$ cat src/rtl/nibble_serial_add_seq.sv
// nibble_serial_add_seq: runs a W-bit add/subtract through one shared
// external 4-bit adder, one nibble per clock, LSB first.
module nibble_serial_add_seq #(
   parameter int NIBBLES = 4
) (
   input  logic                 clk,
   input  logic                 rst,
   input  logic                 start,
   input  logic                 sub,
   input  logic [4*NIBBLES-1:0] op_a,
   input  logic [4*NIBBLES-1:0] op_b,
   output logic                 busy,
   output logic                 done,
   output logic [4*NIBBLES-1:0] result,
   output logic                 carry_out,
   output logic                 overflow,
   output logic [3:0]           add_a,
   output logic [3:0]           add_b,
   output logic                 add_cin,
   input  logic [3:0]           add_s,
   input  logic                 add_cout
);

   localparam int W  = 4 * NIBBLES;
   localparam int KW = (NIBBLES > 1) ? $clog2(NIBBLES) : 1;
   localparam logic [KW-1:0] KLAST = KW'(NIBBLES - 1);

   typedef enum logic {
      IDLE,
      RUN
   } state_t;

   state_t        state;
   state_t        state_d;
   logic [KW-1:0] k;
   logic [KW+1:0] base;
   logic          c;
   logic          sub_q;
   logic [W-1:0]  a_q;
   logic [W-1:0]  b_q;
   logic          last;
   logic          accept;
   logic          ovf_d;

   assign base  = {k, 2'b00};
   assign last  = (k == KLAST);
   assign ovf_d = (a_q[W-1] == (b_q[W-1] ^ sub_q))
                && (add_s[3] != a_q[W-1]);

   always_ff @(posedge clk) begin
      if (rst) begin
         state <= IDLE;
      end else begin
         state <= state_d;
      end
   end

   // adder inputs are forced to zero outside RUN
   always_comb begin
      state_d = state;
      busy    = 1'b0;
      accept  = 1'b0;
      add_a   = 4'h0;
      add_b   = 4'h0;
      add_cin = 1'b0;
      unique case (state)
         IDLE: begin
            if (start) begin
               accept  = 1'b1;
               state_d = RUN;
            end
         end
         RUN: begin
            busy    = 1'b1;
            add_a   = a_q[base +: 4];
            add_b   = b_q[base +: 4] ^ {4{sub_q}};
            add_cin = c;
            if (last) begin
               state_d = IDLE;
            end
         end
         default: state_d = IDLE;
      endcase
   end

   always_ff @(posedge clk) begin
      if (rst) begin
         k         <= '0;
         c         <= 1'b0;
         sub_q     <= 1'b0;
         a_q       <= '0;
         b_q       <= '0;
         done      <= 1'b0;
         result    <= '0;
         carry_out <= 1'b0;
         overflow  <= 1'b0;
      end else begin
         done <= 1'b0;
         if (accept) begin
            a_q    <= op_a;
            b_q    <= op_b;
            sub_q  <= sub;
            c      <= sub;
            k      <= '0;
            result <= '0;
         end else if (busy) begin
            result[base +: 4] <= add_s;
            c <= add_cout;
            k <= k + 1'b1;
            if (last) begin
               k         <= '0;
               done      <= 1'b1;
               carry_out <= add_cout;
               overflow  <= ovf_d;
            end
         end
      end
   end

endmodule

$ cat config.mk
export PLATFORM = asap7
export DESIGN_NAME = nibble_serial_add_seq
export DESIGN_NICKNAME = d
export VERILOG_FILES = /design/src/rtl/nibble_serial_add_seq.sv
export SDC_FILE = /design/constraint.sdc
export NUM_CORES = 1
export LEC_CHECK = 0
export ABC_AREA = 1
export BUFFER_PORTS_ARGS = -buffer_cell BUFx4_ASAP7_75t_R
export CORE_MARGIN = 1.2
export CORE_UTILIZATION = 50
export CORNER = BC
export DETAILED_ROUTE_END_ITERATION = 7
export PLACE_DENSITY = 0.78
export SETUP_SLACK_MARGIN = 50.0
export SYNTH_ARGS = -nofsm -noshare
export SYNTH_HDL_FRONTEND = slang
export SYNTH_SLANG_ARGS = --single-unit
$ cat constraint.sdc
# times in ps, capacitances in fF
create_clock -name clk -period 160 [get_ports clk]
set_input_delay 32 -clock clk [delete_from_list [all_inputs] [get_ports clk]]
set_output_delay 32 -clock clk [all_outputs]
set_load 10 [all_outputs]
$ cat asap7_excerpts/config.mk
# From asap7/config.mk (excerpt)
# The design's config.mk overrides what is set with ?=.
export DONT_USE_CELLS          = *x1p*_ASAP7* *xp*_ASAP7*
export DONT_USE_CELLS          += SDF* ICG*
export MIN_ROUTING_LAYER       ?= M2
export MIN_CLK_ROUTING_LAYER   ?= M4
export MAX_ROUTING_LAYER       ?= M7
$ cat asap7_excerpts/tech.lef
# From asap7/lef/asap7_tech_1x_201209.lef (excerpt)
LAYER M2
  TYPE ROUTING ;
  DIRECTION HORIZONTAL ;
  WIDTH 0.018 ;
  PITCH 0.045 0.036 ;
END M2
LAYER M3
  TYPE ROUTING ;
  DIRECTION VERTICAL ;
  PITCH 0.036 ;
  WIDTH 0.018 ;
END M3
LAYER M4
  TYPE ROUTING ;
  DIRECTION HORIZONTAL ;
  PITCH 0.048 ;
  WIDTH 0.024 ;
END M4
LAYER M5
  TYPE ROUTING ;
  DIRECTION VERTICAL ;
  PITCH 0.048 ;
  WIDTH 0.024 ;
END M5
LAYER M6
  TYPE ROUTING ;
  DIRECTION HORIZONTAL ;
  PITCH 0.064 ;
  WIDTH 0.032 ;
END M6
LAYER M7
  TYPE ROUTING ;
  DIRECTION VERTICAL ;
  PITCH 0.064 ;
  WIDTH 0.032 ;
  TYPE ROUTING ;
  DIRECTION VERTICAL ;
END M7
# From asap7/lef/asap7sc7p5t_28_R_1x_220121a.lef (excerpt)
SITE asap7sc7p5t
  CLASS CORE ;
  SIZE 0.054 BY 0.270 ;
END asap7sc7p5t
$ cat asap7_excerpts/setRC.tcl
# From asap7/setRC.tcl (excerpt)
# Resistance in kohm and capacitance in fF, per um of wire. Final timing uses extracted values instead.
set_layer_rc -layer M2 -resistance 4.62311E-02 -capacitance 1.84542E-01
set_layer_rc -layer M3 -resistance 3.63251E-02 -capacitance 1.53955E-01
set_layer_rc -layer M4 -resistance 2.03083E-02 -capacitance 1.89434E-01
set_layer_rc -layer M5 -resistance 1.93005E-02 -capacitance 1.71593E-01
set_layer_rc -layer M6 -resistance 1.18619E-02 -capacitance 1.76146E-01
set_layer_rc -layer M7 -resistance 1.25311E-02 -capacitance 1.47030E-01
set_wire_rc -signal -resistance 3.23151E-02 -capacitance 1.73323E-01
set_wire_rc -clock -resistance 5.13971E-02 -capacitance 1.44549E-01
$ cat asap7_excerpts/cells.lib
/* Excerpt of the cell library that the flow read, with its values unchanged. It holds, for a
   selection of cell families, the type with the most total area after synthesis (run 1). Some cells
   of the worst setup path after layout (run 1) are included. Some of that path's arcs have their
   delay table, with only the index points near the path's slews and loads. Further tables are
   examples, with their first few index points only. Units and nominal conditions, the same in each
   file, are given once. Other cells, attributes and tables are omitted. */
/* asap7/lib/NLDM/asap7sc7p5t_AO_RVT_FF_nldm_211120.lib.gz */
library (asap7sc7p5t_AO_RVT_FF_nldm_211120) {
  delay_model : table_lookup;
  capacitive_load_unit (1,ff);
  leakage_power_unit : "1pW";
  time_unit : "1ps";
  voltage_unit : "1V";
  nom_temperature : 0;
  nom_voltage : 0.77;
  operating_conditions (PVT_0P77V_0C) {
    process : 1;
    temperature : 0;
    voltage : 0.77;
  }
  lu_table_template (delay_template_7x7_x1) {
    variable_1 : input_net_transition;
    variable_2 : total_output_net_capacitance;
  }
  cell (AOI21x1_ASAP7_75t_R) {
    area : 0.11664;
    pin (Y) {
      direction : output;
      function : "(!A1 * !B) + (!A2 * !B)";
      max_capacitance : 23.04;
      timing () {
        related_pin : "A1";
        timing_sense : negative_unate;
        timing_type : combinational;
        cell_fall (delay_template_7x7_x1) {
          index_1 ("10, 20");
          index_2 ("0.72, 1.44, 2.88");
          values ( \
            "7.69023, 9.24866, 12.1756", \
            "9.59539, 11.6772, 15.1407" \
          );
        }
      }
    }
    pin (A1) {
      direction : input;
      capacitance : 1.23979;
    }
    pin (A2) {
      direction : input;
      capacitance : 1.08977;
    }
    pin (B) {
      direction : input;
      capacitance : 1.24162;
    }
  }
}
/* asap7/lib/NLDM/asap7sc7p5t_INVBUF_RVT_FF_nldm_220122.lib.gz */
library (asap7sc7p5t_INVBUF_RVT_FF_nldm_211120) {
  lu_table_template (delay_template_7x7_x1) {
    variable_1 : input_net_transition;
    variable_2 : total_output_net_capacitance;
  }
  cell (BUFx2_ASAP7_75t_R) {
    area : 0.0729;
    pin (Y) {
      direction : output;
      function : "A";
      max_capacitance : 92.16;
      timing () {
        related_pin : "A";
        timing_sense : positive_unate;
        timing_type : combinational;
        cell_fall (delay_template_7x7_x1) {
          index_1 ("10, 20, 40");
          index_2 ("1.44, 2.88, 5.76");
          values ( \
            "15.033, 17.2451, 21.0313", \
            "18.1586, 20.3794, 24.1683", \
            "22.9131, 25.2633, 29.1814" \
          );
        }
      }
    }
    pin (A) {
      direction : input;
      capacitance : 0.577042;
    }
  }
  cell (BUFx6f_ASAP7_75t_R) {
    area : 0.1458;
    pin (Y) {
      direction : output;
      function : "A";
      max_capacitance : 184.32;
      timing () {
        related_pin : "A";
        timing_sense : positive_unate;
        timing_type : combinational;
        cell_fall (delay_template_7x7_x1) {
          index_1 ("10, 20");
          index_2 ("5.76, 11.52");
          values ( \
            "14.9841, 17.745", \
            "18.0847, 20.795" \
          );
        }
      }
    }
    pin (A) {
      direction : input;
      capacitance : 1.33316;
    }
  }
  cell (INVx1_ASAP7_75t_R) {
    area : 0.04374;
    leakage_power () {
      value : 32.6162;
    }
    pin (Y) {
      direction : output;
      function : "!A";
      max_capacitance : 46.08;
    }
    pin (A) {
      direction : input;
      capacitance : 0.683716;
    }
  }
}
/* asap7/lib/NLDM/asap7sc7p5t_OA_RVT_FF_nldm_211120.lib.gz */
library (asap7sc7p5t_OA_RVT_FF_nldm_211120) {
  lu_table_template (delay_template_7x7_x1) {
    variable_1 : input_net_transition;
    variable_2 : total_output_net_capacitance;
  }
  power_lut_template (power_template_7x7_x1) {
    variable_1 : input_transition_time;
    variable_2 : total_output_net_capacitance;
  }
  cell (OA21x2_ASAP7_75t_R) {
    area : 0.10206;
    leakage_power () {
      value : 118.393;
    }
    pin (Y) {
      direction : output;
      function : "(A1 * B) + (A2 * B)";
      max_capacitance : 92.16;
      internal_power () {
        related_pin : "B";
        when : "(!A1 * A2)";
        rise_power (power_template_7x7_x1) {
          index_1 ("5, 10");
          index_2 ("1.44, 2.88, 5.76");
          values ( \
            "0.2211, 0.231332, 0.242734", \
            "0.215092, 0.224645, 0.236653" \
          );
        }
      }
    }
    pin (A1) {
      direction : input;
      capacitance : 0.618357;
    }
    pin (A2) {
      direction : input;
      capacitance : 0.64849;
    }
    pin (B) {
      direction : input;
      capacitance : 0.636321;
    }
  }
  cell (OAI21x1_ASAP7_75t_R) {
    area : 0.11664;
    pin (Y) {
      direction : output;
      function : "(!A1 * !A2) + (!B)";
      max_capacitance : 46.08;
      timing () {
        related_pin : "A1";
        timing_sense : negative_unate;
        timing_type : combinational;
        cell_rise (delay_template_7x7_x1) {
          index_1 ("10, 20, 40");
          index_2 ("0.72, 1.44, 2.88");
          values ( \
            "9.12952, 11.0154, 14.7337", \
            "11.6419, 13.9745, 17.9575", \
            "15.0582, 18.0923, 23.2044" \
          );
        }
      }
    }
    pin (A1) {
      direction : input;
      capacitance : 1.23921;
    }
    pin (A2) {
      direction : input;
      capacitance : 1.07892;
    }
    pin (B) {
      direction : input;
      capacitance : 1.37889;
    }
  }
}
/* asap7/lib/NLDM/asap7sc7p5t_SIMPLE_RVT_FF_nldm_211120.lib.gz */
library (asap7sc7p5t_SIMPLE_RVT_FF_nldm_250407) {
  lu_table_template (delay_template_7x7) {
    variable_1 : input_net_transition;
    variable_2 : total_output_net_capacitance;
  }
  cell (NAND2x1_ASAP7_75t_R) {
    area : 0.08748;
    pin (Y) {
      direction : output;
      function : "(!A) + (!B)";
      max_capacitance : 46.08;
      timing () {
        related_pin : "A";
        timing_sense : negative_unate;
        timing_type : combinational;
        cell_rise (delay_template_7x7) {
          index_1 ("10, 20");
          index_2 ("1.44, 2.88, 5.76");
          values ( \
            "11.4082, 15.3268, 23.0008", \
            "14.6909, 18.764, 26.4519" \
          );
        }
      }
    }
    pin (A) {
      direction : input;
      capacitance : 1.07898;
    }
    pin (B) {
      direction : input;
      capacitance : 1.08055;
    }
  }
  cell (NOR2x1_ASAP7_75t_R) {
    area : 0.08748;
    cell_leakage_power : 45.8729;
    leakage_power () {
      value : 45.8729;
    }
    pin (Y) {
      direction : output;
      function : "(!A * !B)";
      max_capacitance : 46.08;
    }
    pin (A) {
      direction : input;
      capacitance : 1.08944;
    }
    pin (B) {
      direction : input;
      capacitance : 1.10419;
    }
  }
}
/* asap7/lib/NLDM/asap7sc7p5t_SEQ_RVT_FF_nldm_220123.lib */
library (asap7sc7p5t_SEQ_RVT_FF_nldm_220123) {
  lu_table_template (delay_template_7x7) {
    variable_1 : input_net_transition;
    variable_2 : total_output_net_capacitance;
  }
  power_lut_template (passive_power_template_7x1) {
    variable_1 : input_transition_time;
  }
  cell (DFFHQNx1_ASAP7_75t_R) {
    area : 0.2916;
    leakage_power () {
      value : 150.698;
    }
    pin (QN) {
      direction : output;
      function : "IQN";
      max_capacitance : 46.08;
    }
    pin (CLK) {
      direction : input;
      capacitance : 0.52201;
      internal_power () {
        when : "(!D * !QN)";
        fall_power (passive_power_template_7x1) {
          index_1 ("5, 10, 20");
          values ( \
            "0.729938, 0.724046, 0.718802" \
          );
        }
      }
    }
    pin (D) {
      direction : input;
      capacitance : 0.62135;
    }
    ff (IQN,IQNN) {
      clocked_on : "CLK";
      next_state : "!D";
    }
  }
  cell (DFFHQNx2_ASAP7_75t_R) {
    area : 0.30618;
    pin (QN) {
      direction : output;
      function : "IQN";
      max_capacitance : 92.16;
      timing () {
        related_pin : "CLK";
        timing_sense : non_unate;
        timing_type : rising_edge;
        cell_fall (delay_template_7x7) {
          index_1 ("10, 20, 40, 80");
          index_2 ("5.76, 11.52");
          values ( \
            "52.0612, 61.8517", \
            "54.794, 64.5851", \
            "58.7419, 68.5314", \
            "63.9267, 73.7042" \
          );
        }
      }
    }
    pin (CLK) {
      direction : input;
      capacitance : 0.521959;
    }
    pin (D) {
      direction : input;
      capacitance : 0.621553;
    }
    ff (IQN,IQNN) {
      clocked_on : "CLK";
      next_state : "!D";
    }
  }
}
Word-level counts from Yosys, hierarchy flattened
Cells that the tools add are included.
- multiplexer cells: 13
- equality and inequality tests: 3
- reductions and logical operators: 5
- add/subtract/negate cells: 2
- bitwise gates (word level): 5
- shift-type cells: 4
- operators with widths (operator ; count):
    16-bit by 5-bit indexed part select with 4-bit output ; 2
    16-bit bitwise mux ; 1
    4-bit by 6-bit variable shift with 16-bit output, first input constant ; 1
    4-bit by 6-bit indexed part select with 16-bit output ; 1
    1-bit 2-to-1 mux ; 8
    4-bit 2-to-1 mux ; 2
    4-bit negator with 6-bit output ; 1
    4-bit bitwise XOR ; 1
    1-bit inverter ; 3
    3-bit AND reduction ; 1
    3-bit OR reduction ; 1
    2-bit by 1-bit adder with 2-bit output, second input constant ; 1
    2-bit == test, second input constant ; 1
    2-bit 2-to-1 mux ; 1
    1-bit case mux with 2 select lines ; 1
    2-bit nonzero test ; 1
    2-bit OR reduction ; 1
    1-bit == test ; 1
    1-bit logical AND ; 1
    1-bit inequality test ; 1
    1-bit bitwise XOR ; 1
- flip-flop bits (word level): 56
- input bits: 41
- word-level logic and storage cells: 42

Logic depth before layout (Yosys ltp)
Gate-level depths: netlist (run 1).
- depth after elaboration: 4
- gate-level depth with buffers: 7

Worst setup path before layout (run 1)
OpenSTA, ideal clock, no wires.
- path type: register to output
- from: register k[0]
- to: output port add_b[2]
- setup slack: -34.0 ps
- cell stages (with the launch flop): 8
- arrival: 162.0 ps
- cell sequence: DFFHQNx1 -> BUFx6f -> BUFx6f -> NOR2x2 -> INVx1 -> AOI21x1 -> OAI21x1 -> AOI21x1
- word-level cells in the longest chain between the ends: 3
- RTL lines (element ; RTL line ; text):
    start: declaration ; 35 ; logic [KW-1:0] k;
    start signal: assignment ; 109 ; k <= k + 1'b1;
    16-bit by 5-bit indexed part select with 4-bit output ; 76 ; add_b = b_q[base +: 4] ^ {4{sub_q}};
    4-bit bitwise XOR ; 76 ;
    4-bit 2-to-1 mux ; 66 ; unique case (state)
    end: declaration ; 18 ; output logic [3:0] add_b,
Every way passes these cells.

Final worst setup path (run 1)
- from: register k[0]
- to: output port add_b[3]
Same word-level chain as after synthesis.

The excerpt's cells in the synthesized netlist (run 1)
- cells by type (cell ; count ; area of all instances (um2)):
    DFFHQNx1 ; 56 ; 16.330
    OA21x2 ; 50 ; 5.103
    INVx1 ; 54 ; 2.362
    NOR2x1 ; 26 ; 2.274
    AOI21x1 ; 19 ; 2.216
    NAND2x1 ; 23 ; 2.012
    OAI21x1 ; 16 ; 1.866
    BUFx2 ; 11 ; 0.802
    BUFx6f ; 5 ; 0.729
    types not in the excerpt (22) ; 67 ; 8.952
    total ; 327 ; 42.646

Worst setup path after layout (run 1), arc by arc
With extracted wires. A load is pins plus wire; the timer also models wire resistance, so a delay can differ from the table's value at that load.
- path type: register to output
- clock arrival at the launching flip-flop: 43.0 ps
- arc by arc (cell ; arc ; transitions ; wire delay to the input (ps) ; input transition (ps) ; fanout ; output load (fF) ; arc delay (ps) ; output arrival (ps)):
    DFFHQNx2 ; CLK to QN ; rise to fall ; 0.0 ; 38.0 ; 5 ; 7.84 ; 61.4 ; 104.5
    BUFx2 ; A to Y ; fall to fall ; 1.0 ; 35.6 ; 4 ; 4.68 ; 26.5 ; 132.0
    NAND2x1 ; A to Y ; fall to rise ; 0.4 ; 16.3 ; 1 ; 1.56 ; 13.8 ; 146.2
    AOI21x1 ; A1 to Y ; rise to fall ; 0.2 ; 16.0 ; 1 ; 1.45 ; 10.7 ; 157.1
    OAI21x1 ; A1 to Y ; fall to rise ; 0.1 ; 13.0 ; 1 ; 1.46 ; 11.9 ; 169.1
    AOI21x1 ; A2 to Y ; rise to fall ; 0.2 ; 15.4 ; 1 ; 1.75 ; 9.9 ; 179.2
    BUFx6f ; A to Y ; fall to fall ; 0.3 ; 16.3 ; 1 ; 10.25 ; 18.3 ; 197.9
- arrival: 199.2 ps
- data required time: 128.0 ps
- setup slack: -71.2 ps

==> flow_summary.yaml, run 1 <==
drt:
  wl_m4_um: 94
  detailedRoute.firstPassIterationCount: 4
  dr_total_vias: 3303
  route.m3.wl_um: 483
  post-route-drc-count: 0
  wirelength_m2_um: 386
  routed_wl_mm: 1.01
  wl_per_cell_um: 1.92
  vias_per_cell: 6.28
  drt_first_iter_violations: 59
  antenna_left: 0
power:
  swShare_pct: 32.5
  cellPowerDensity_mw_per_mm2: 19800
  combinationalPowerShare_pct: 32.1
  power.internal_mw: 0.823
  seq_power_share_pct: 48.1
  power.clock.fraction_pct: 19.8
  net-switching-power_mw: 0.397
  power_leakage_nw: 44.9
  ir_worst_vdd_mv: 7.89
die:
  pin_count: 70
  die-height_um: 11.6
  coreArea_um2: 81.8
  die_width_um: 11.6
  placement_rows: 33
  initial_utilization_pct: 52.1
  floorplan.die_area_um2: 135
layout:
  final_design_area_no_fill_um2: 61.6
  final_layout_size_suffix_gt1_share_pct: 55.4
  nets: 500
  area_growth_pct: 44.5
  antenna-diode-count: 0
outcome:
  run_status: "finished, violations left"
  violations: "negative setup slack"
setup_path:
  worstPathBufferInverterCount: 2
  rr_startpoint: "state"
  cp_cell_sequence: "BUFx2 > NAND2x1 > AOI21x1 > OAI21x1 > AOI21x1 > BUFx6f"
  cp.depth: 6
  delay_of_the_slowest_cell_on_the_worst_path_ps: 61
  crit_family: "flip-flops"
  cp_max_fo: 5
  crit_top_cell: "AOI21x1_ASAP7_75t_R"
  worstSetupEndpointType: "output pin"
  timing.reg2reg.worst_path_depth: 8
  startpoint_type: "register"
  worst-endpoint-arrival_ps: 199
  timing.rr.end: "result[6]"
  setup.reg_to_reg.worst_slack_ps: -24
  worstPathRequired_ps: 128
  critPathKind: "register to output pin"
  timing.critical_path.slowest_stage_cell: "DFFHQNx2_ASAP7_75t_R"
place:
  place_hpwl_um: 614
  dpl_worst_slack_ps: -23.2
  gp_congestion: 0.518
  port-buffer-count: 69
  dpl-instance-area_um2: 52.7
sta:
  final-hold-violation-count: 0
  fin_hold_ws_ps: 4.43
  finalWorstSetupSlack_ps: -71.2
  period_minus_slack_ps: 231
  slew_of_the_pin_with_the_lowest_slew_margin_ps: 49.3
  fmax_ghz: 4.32
  slew_headroom_pct: 84.6
  timing_max_transition_violations_final: 0
  layout_worst_path_cycle_share_pct: 145
  finClkSkew_ps: 4.86
  rsz_0062_raised_after_global_routing: "true"
  final_setup_viols: 63
synthesis:
  dominant_cell_by_count_in_the_synthesized_netlist: "DFFHQNx1_ASAP7_75t_R"
  syn_inst: 327
  ys_ff_latch: 56
  synth_nets: 368
  synthDominantCellAreaShare_pct: 38.3
  synthTopCellsByArea: "DFFHQNx1_ASAP7_75t_R 38%, OA21x2_ASAP7_75t_R 12%, INVx1_ASAP7_75t_R 5.5%, NOR2x1_ASAP7_75t_R 5.3%, AOI21x1_ASAP7_75t_R 5.2%"
  synthTopCellsByCount: "56 x DFFHQNx1_ASAP7_75t_R, 54 x INVx1_ASAP7_75t_R, 50 x OA21x2_ASAP7_75t_R"
  synth.avg_cell_area_um2: 0.130
  ys_seq_area_share_pct: 38.3
  yosys_most_used_dff: "DFFHQNx1_ASAP7_75t_R"
  synth.cell_area_um2: 42.6
  yosys.cell_types.count: 31
  synth_async_sr_flop_share_pct: 0
  leading_area_contributor_after_synthesis: "DFFHQNx1_ASAP7_75t_R"
  synth-warning-count: 1
global_route:
  grt.total_usage_pct: 8.67
  grt_start_max_net_pins: 21
  globalRoute.totalOverflow: 0
  first_pass_grt_wire_length_mm: 1.53
  grt_pass1_vias: 3237
min_path:
  hold_class: "input pin to register"
  min_from: "add_s[1]"
  hold_path_end: "result[5]"
  count_of_cells_along_the_worst_hold_path: 3
cts:
  cts-hold-fix-buffers: 0
  cts-root-buf: "BUFx2_ASAP7_75t_R"
  clkLatencyLatePin_ps: 44
  clk_pin_slew_worst_paths_ps: 41
  cts_max_path_buffers: 2
  cts-htree-levels: 2
  clock_tree_from_tritoncts: "done"
  tritoncts_num_sinks: 56
  tritoncts.num_buffers: 5
flow_run:
  drv_cap: 0
-- cells in the final DEF (no fill, tap or decap), drive strengths merged --
cell | Yosys | layout
OAI22 | 1 | 1
AND2 | 4 | 4
OAI21 | 16 | 16
AOI22 | 12 | 12
AOI211 | 9 | 9
OA21 | 50 | 50
OR3 | 1 | 1
INV | 60 | 66
NOR3 | 1 | 1
OA211 | 8 | 8
NOR2 | 31 | 31
AOI21 | 19 | 19
OR2 | 1 | 1
AO22 | 1 | 1
AND3 | 6 | 6
BUF | 18 | 144
DFFHQN | 56 | 56
NAND2 | 28 | 29
NAND3 | 4 | 4
XNOR2 | 1 | 1
-- state kept, by name, summed over array words and instances (netlist names) --
signal     flops
c              1
carry_out      1
a_q           16
overflow       1
b_q           16
state          1
done           1
k              2
result        16
sub_q          1
-- area by class of cell --
| class | count | area (um2) |
|---|---|---|
| Inverter | 60 | 3.21 |
| Clock inverter | 2 | 0.190 |
| Multi-Input combinational cell | 194 | 22.7 |
| Timing Repair Buffer | 138 | 16.4 |
| Sequential cell | 56 | 16.3 |
| Tap cell | 66 | 1.92 |
| Clock buffer | 6 | 0.437 |
| Timing Repair inverter | 4 | 0.481 |
| Fill cell | 350 | 20.1 |
-- timing repair --
item,in CTS,in global routing
gates cloned,11,2
endpoints found under the setup margin,85,85
gates resized for setup,97,31
setup buffers,31,7
pin swaps,2,4
-- power by group through the flow --
stage	combinational, mW	sequential [mW]	clock, mW
after floorplan	0.238	0.601	0
after global placement	0.302	0.604	0
after detailed placement	0.304	0.604	0
after CTS	0.364	0.585	0.243
after global routing	0.404	0.589	0.255
final	0.391	0.587	0.242
-- per-stage QoR --
step | total power, mW | setup TNS [ps] | std cells | utilization, %
CTS | 1.19 | -1176 | 517 | 72.7
detailed placement | 0.908 | -196 | 467 | 64.4
global route | 1.25 | -1776 | 526 | 75.4
finish | 1.22 | -1555 | 526 | 75.4
global placement | 0.906 | -156 | 467 | 64.4
floorplan | 0.840 | -112 | 327 | -
-- per-layer routing --
metal | share of wire, % | global-route usage (%) | vias up
M6 | 0 | 0 | 0
M3 | 48 | 16.6 | 167
M1 | - | - | 1326
M7 | 0 | 0 | -
M2 | 38 | 19.8 | 1764
M5 | 4.5 | 2.67 | 0
M4 | 9.3 | 3.24 | 46
-- tightest hold or removal path: stages --
cell                 delay [ps]
BUFx4_ASAP7_75t_R            18
OAI21x1_ASAP7_75t_R           9
AOI21x1_ASAP7_75t_R           5
-- worst max-delay path by stage --
stage / startpoint / endpoint / slack (ps)
6_report: k[0] / add_b[3] / -71
5_1_grt: k[0] / add_b[3] / -77
4_1_cts: k[0] / add_b[0] / -70
3_5_place_dp: k[0] / add_b[0] / -23
3_3_place_gp: k[0] / add_b[0] / -20
2_1_floorplan: k[0] / add_b[2] / -28
-- kinds of logic after synthesis --
logic type      count (synthesis)  synth area share [%]
compound gates                116                  32.2
buf+inv                        78                  10.8
simple gates                   76                  18.4
flops                          56                  38.3
xor+xnor                        1                 0.376
No activity file was read; power rests on OpenSTA's default activity.
==> inputs of run 2 (changes only) <==
BUFFER_PORTS_ARGS = -buffer_cell BUFx2_ASAP7_75t_R   (was -buffer_cell BUFx4_ASAP7_75t_R)
PLACE_DENSITY = 0.8   (was 0.78)
==> flow_summary.yaml, run 2 (synthesized netlist as in run 1, its figures left out) <==
outcome:
  run_status: "finished, violations left"
  violations: "negative setup slack"
power:
  cellPowerDensity_mw_per_mm2: 22300
  power_leakage_nw: 44.8
  ir_worst_vdd_mv: 9.94
layout:
  seq_area_um2: 16.3
  multi_input_gate_area_um2: 22.8
  most_frequent_standard_cell_in_the_layout_excluding_fill_and_tap_cells: "DFFHQNx1_ASAP7_75t_R"
  area_growth_pct: 43.1
  biggestRegsByFlops: "a_q (16), b_q (16), result (16)"
  nets: 502
  most-common-layout-cells: "55 x DFFHQNx1_ASAP7_75t_R, 50 x OA21x2_ASAP7_75t_R, 48 x BUFx2_ASAP7_75t_R"
  final_layout_size_suffix_gt1_share_pct: 56.3
  fill_cells: 339
  antenna-diode-count: 0
setup_path:
  worstSetupEndpointType: "output pin"
  setup.reg_to_reg.worst_slack_ps: -30
  cp_cell_sequence: "BUFx12f > NOR2x2 > INVx2 > AOI21x1 > OAI21x1 > AOI21x1 > BUFx6f"
  crit_top_cell: "AOI21x1_ASAP7_75t_R"
  worst-endpoint-arrival_ps: 198
  cp_max_fo: 8
  worstPathRequired_ps: 128
  worstPathBufferInverterCount: 3
  critPathKind: "register to output pin"
  delay_of_the_slowest_cell_on_the_worst_path_ps: 60
  crit_family: "flip-flops"
  startpoint_type: "register"
  timing.critical_path.slowest_stage_cell: "DFFHQNx2_ASAP7_75t_R"
cts:
  cts_max_path_buffers: 2
  clk_pin_slew_worst_paths_ps: 46
  clkLatencyLatePin_ps: 45
  cts-htree-levels: 2
  clock_tree_from_tritoncts: "done"
  tritoncts_num_sinks: 56
  tritoncts.num_buffers: 5
  cts-root-buf: "BUFx2_ASAP7_75t_R"
die:
  floorplan.die_area_um2: 135
  die-height_um: 11.6
  die_width_um: 11.6
  placement_rows: 33
  pin_count: 70
  initial_utilization_pct: 52.1
  coreArea_um2: 81.8
sta:
  fmax_ghz: 4.35
  finClkSkew_ps: 4.94
  layout_worst_path_cycle_share_pct: 144
  final_setup_viols: 63
  slew_of_the_pin_with_the_lowest_slew_margin_ps: 49.1
  slew_headroom_pct: 84.6
  finalSetupTns_ps: -1470
  rsz_0062_raised_after_global_routing: "true"
  timing_max_transition_violations_final: 0
  final-hold-violation-count: 0
  finalWorstSetupSlack_ps: -69.7
  period_minus_slack_ps: 230
drt:
  wl_per_cell_um: 1.93
  post-route-drc-count: 0
  routed_wl_mm: 1.02
  antenna_left: 0
  drt_first_iter_violations: 38
  detailedRoute.firstPassIterationCount: 2
  dr_total_vias: 3333
  vias_per_cell: 6.31
place:
  gp_congestion: 0.531
  dpl_worst_slack_ps: -22.3
  port-buffer-count: 69
  place_hpwl_um: 630
flow_run:
  drv_cap: 0
min_path:
  hold_class: "input pin to register"
global_route:
  globalRoute.totalOverflow: 0
  grt_start_max_net_pins: 21
  first_pass_grt_wire_length_mm: 1.60
  grt_pass1_vias: 3394
  grt.total_usage_pct: 8.99
## run 2: stage by stage
step                instances  instance area [um2]  hold slack [ps]  utilization [%]  power, mW
finish                    528                 61.0             1.02             74.6       1.36
global route              528                 61.0            -1.76             74.6       1.39
CTS                       512                 59.2             1.41             72.3       1.34
detailed placement        467                 50.6             36.6             61.9      0.888
global placement          467                 50.6             35.9             61.9      0.886
floorplan                 327                 43.7             34.5                -      0.840
## run 2: worst reg2reg max path, stage delays in order, from the launching register on
cell,delay [ps]
DFFHQNx2_ASAP7_75t_R,58
BUFx6f_ASAP7_75t_R,21
INVx6_ASAP7_75t_R,9
BUFx3_ASAP7_75t_R,14
BUFx3_ASAP7_75t_R,13
NAND2x2_ASAP7_75t_R,11
NOR2x2_ASAP7_75t_R,15
INVx4_ASAP7_75t_R,15
NOR2x2_ASAP7_75t_R,14
AOI211x1_ASAP7_75t_R,11
## run 2: path summary, 6_finish.rpt
check / cells past startpoint / end / from
worst max register to register: 9 / result[14] / k[0]
worst min-delay path: 3 / result[4] / add_s[0]
worst max-delay path: 7 / add_b[0] / k[0]
worst min register to register: 2 / result[5] / result[5]
## run 2: routing by layer
layer  vias up  GRT usage, %  wire [um]  part of all wire (%)
M7           -             0          0                     0
M6           0             0          0                     0
M5           0          3.10         48                   4.7
M4          39          3.35        101                   9.9
M3         191          18.2        506                    50
M2        1773          19.2        363                    36
M1        1330             -          -                     -
## run 2: timing repair
action                     CTS  global route
hold endpoints to repair     1             2
setup buffers               28            12
cloned                       8             2
gates resized for setup    138            15
setup endpoints to repair   85            85
pin swaps                   11            16
hold buffers                 1             2
## run 2: layout make-up
cell class / count / area share (%)
multi-input cells: 194 / 37.4
flip-flops and latches: 56 / 26.8
repair buffers: 141 / 24.6
inverters: 60 / 5.26
well taps: 66 / 3.15
clock buffers: 7 / 2.03
repair inverters: 3 / 0.550
clock inverters: 1 / 0.167
## run 2: power by group
part           switching [mW]  internal [mW]  total, mW
Clock                   0.191          0.217      0.409
Combinational           0.188          0.174      0.363
Sequential             0.0228          0.565      0.587
==> inputs of run 3 (changes only) <==
RECOVER_POWER = 100   (was unset)
SKIP_LAST_GASP = 1   (was unset)
==> flow_summary.yaml, run 3 (synthesized netlist as in run 1, its figures left out) <==
layout:
  multi_input_gate_area_um2: 22.7
  seq_area_um2: 16.3
  area_growth_pct: 41.9
  most-common-layout-cells: "55 x DFFHQNx1_ASAP7_75t_R, 50 x OA21x2_ASAP7_75t_R, 49 x BUFx3_ASAP7_75t_R"
  antenna-diode-count: 0
  nets: 503
  final_layout_size_suffix_gt1_share_pct: 55.9
  most_frequent_standard_cell_in_the_layout_excluding_fill_and_tap_cells: "DFFHQNx1_ASAP7_75t_R"
  fill_cells: 337
  finish.utilization_pct: 74.0
  biggestRegsByFlops: "a_q (16), b_q (16), result (16)"
cts:
  clkLatencyLatePin_ps: 44
  cts_max_path_buffers: 2
  clk_pin_slew_worst_paths_ps: 47
  tritoncts_num_sinks: 56
  cts-root-buf: "BUFx2_ASAP7_75t_R"
  cts-htree-levels: 2
  clock_tree_from_tritoncts: "done"
  tritoncts.num_buffers: 5
drt:
  uppermost_signal_routing_layer_after_detailed_routing: "M5"
  wl_m4_um: 102
  post-route-drc-count: 0
  detailedRoute.firstPassIterationCount: 2
  wl_per_cell_um: 1.90
  vias_per_cell: 6.36
  drt_first_iter_violations: 25
  routed_wl_mm: 1.01
  wirelength_m2_um: 352
  antenna_left: 0
  route.m3.wl_um: 499
  dr_total_vias: 3362
flow_run:
  drv_cap: 0
die:
  floorplan.die_area_um2: 135
  placement_rows: 33
  initial_utilization_pct: 52.1
  die_width_um: 11.6
  die-height_um: 11.6
  pin_count: 70
  coreArea_um2: 81.8
place:
  gp_congestion: 0.531
  place_hpwl_um: 630
  port-buffer-count: 69
power:
  swShare_pct: 29.5
  net-switching-power_mw: 0.399
  seq_power_share_pct: 43.5
  power.clock.fraction_pct: 30.2
  cellPowerDensity_mw_per_mm2: 22300
  combinationalPowerShare_pct: 26.4
  ir_worst_vdd_mv: 9.62
  power.internal_mw: 0.952
  power_leakage_nw: 44.2
setup_path:
  delay_of_the_slowest_cell_on_the_worst_path_ps: 60
  worstPathBufferInverterCount: 3
  worstSetupEndpointType: "output pin"
  timing.critical_path.slowest_stage_cell: "DFFHQNx2_ASAP7_75t_R"
  critPathKind: "register to output pin"
  worstPathRequired_ps: 128
  crit_top_cell: "AOI21x1_ASAP7_75t_R"
  cp_cell_sequence: "BUFx12f > NOR2x2 > INVx2 > AOI21x1 > OAI21x1 > AOI21x1 > BUFx6f"
  startpoint_type: "register"
  worst-endpoint-arrival_ps: 197
  crit_family: "flip-flops"
  cp_max_fo: 8
sta:
  final_setup_viols: 63
  slew_of_the_pin_with_the_lowest_slew_margin_ps: 51.8
  finClkSkew_ps: 4.09
  slew_headroom_pct: 83.8
  finalWorstSetupSlack_ps: -69.4
  finalSetupTns_ps: -1609
  period_minus_slack_ps: 229
  rsz_0062_raised_after_global_routing: "true"
  layout_worst_path_cycle_share_pct: 143
  fmax_ghz: 4.36
  fin_hold_ws_ps: -0.671
  final-hold-violation-count: 1
  timing_max_transition_violations_final: 0
global_route:
  grt.total_usage_pct: 8.86
  grt_start_max_net_pins: 21
  first_pass_grt_wire_length_mm: 1.58
  globalRoute.totalOverflow: 0
  grt_pass1_vias: 3378
outcome:
  violations: "negative hold slack, negative setup slack"
  run_status: "finished, violations left"
min_path:
  hold_class: "input pin to register"
==> run 3: timing repair <==
item	in CTS	in global routing
endpoints found under the setup margin	85	85
hold endpoints to repair	1	2
hold buffers	1	2
pin swaps	11	11
resized for setup	128	10
setup buffers	28	14
cloned	8	1
==> run 3: per-layer routing <==
metal	GRT usage (%)	vias to the layer above
M4	3.24	42
M7	0	-
M2	18.9	1777
M5	3.10	0
M6	0	0
M1	-	1332
M3	17.9	211
==> run 3: metrics by stage <==
stage / instance area, um2 / hold slack (ps) / cells / setup slack (ps) / power, mW
after floorplan: 43.7 / 34.5 / 327 / -27.5 / 0.840
after global placement: 50.6 / 35.9 / 467 / -20.3 / 0.886
after detailed placement: 50.6 / 36.6 / 467 / -22.3 / 0.888
after CTS: 58.7 / 1.41 / 512 / -68.0 / 1.33
after global routing: 60.5 / 0.00230 / 529 / -75.9 / 1.38
final: 60.5 / -0.671 / 529 / -69.4 / 1.35
==> run 3: power groups by stage <==
stage	clock network (mW)	logic, mW	registers [mW]
3_5_place_dp	0	0.286	0.603
3_3_place_gp	0	0.283	0.602
2_1_floorplan	0	0.238	0.601
6_report	0.407	0.356	0.587
4_1_cts	0.407	0.341	0.586
5_1_grt	0.423	0.369	0.589
==> run 3: worst paths after layout <==
kind | start | to | slack (ps) | cells after the start
worst max-delay path | k[0] | add_b[1] | -69 | 7
worst min-delay path | add_s[0] | result[8] | -0.7 | 3
worst max register to register | k[0] | result[14] | -32 | 9
worst min register to register | result[5] | result[5] | 48 | 2
==> run 3: cell type report <==
type	count	share of cell area, %
Clock buffer	7	2.05
Clock inverter	1	0.169
Inverter	60	5.25
Multi-Input combinational cell	194	37.5
Sequential cell	56	27.0
Tap cell	66	3.18
Timing Repair Buffer	142	24.4
Timing Repair inverter	3	0.458
==> run 3: worst register-to-register path, stage by stage (launching register included) <==
cell	delay, ps
DFFHQNx2_ASAP7_75t_R	58
BUFx6f_ASAP7_75t_R	21
INVx6_ASAP7_75t_R	9
BUFx3_ASAP7_75t_R	15
BUFx3_ASAP7_75t_R	14
NAND2x2_ASAP7_75t_R	12
NOR2x2_ASAP7_75t_R	16
INVx4_ASAP7_75t_R	16
NOR2x2_ASAP7_75t_R	13
AOI211x1_ASAP7_75t_R	10
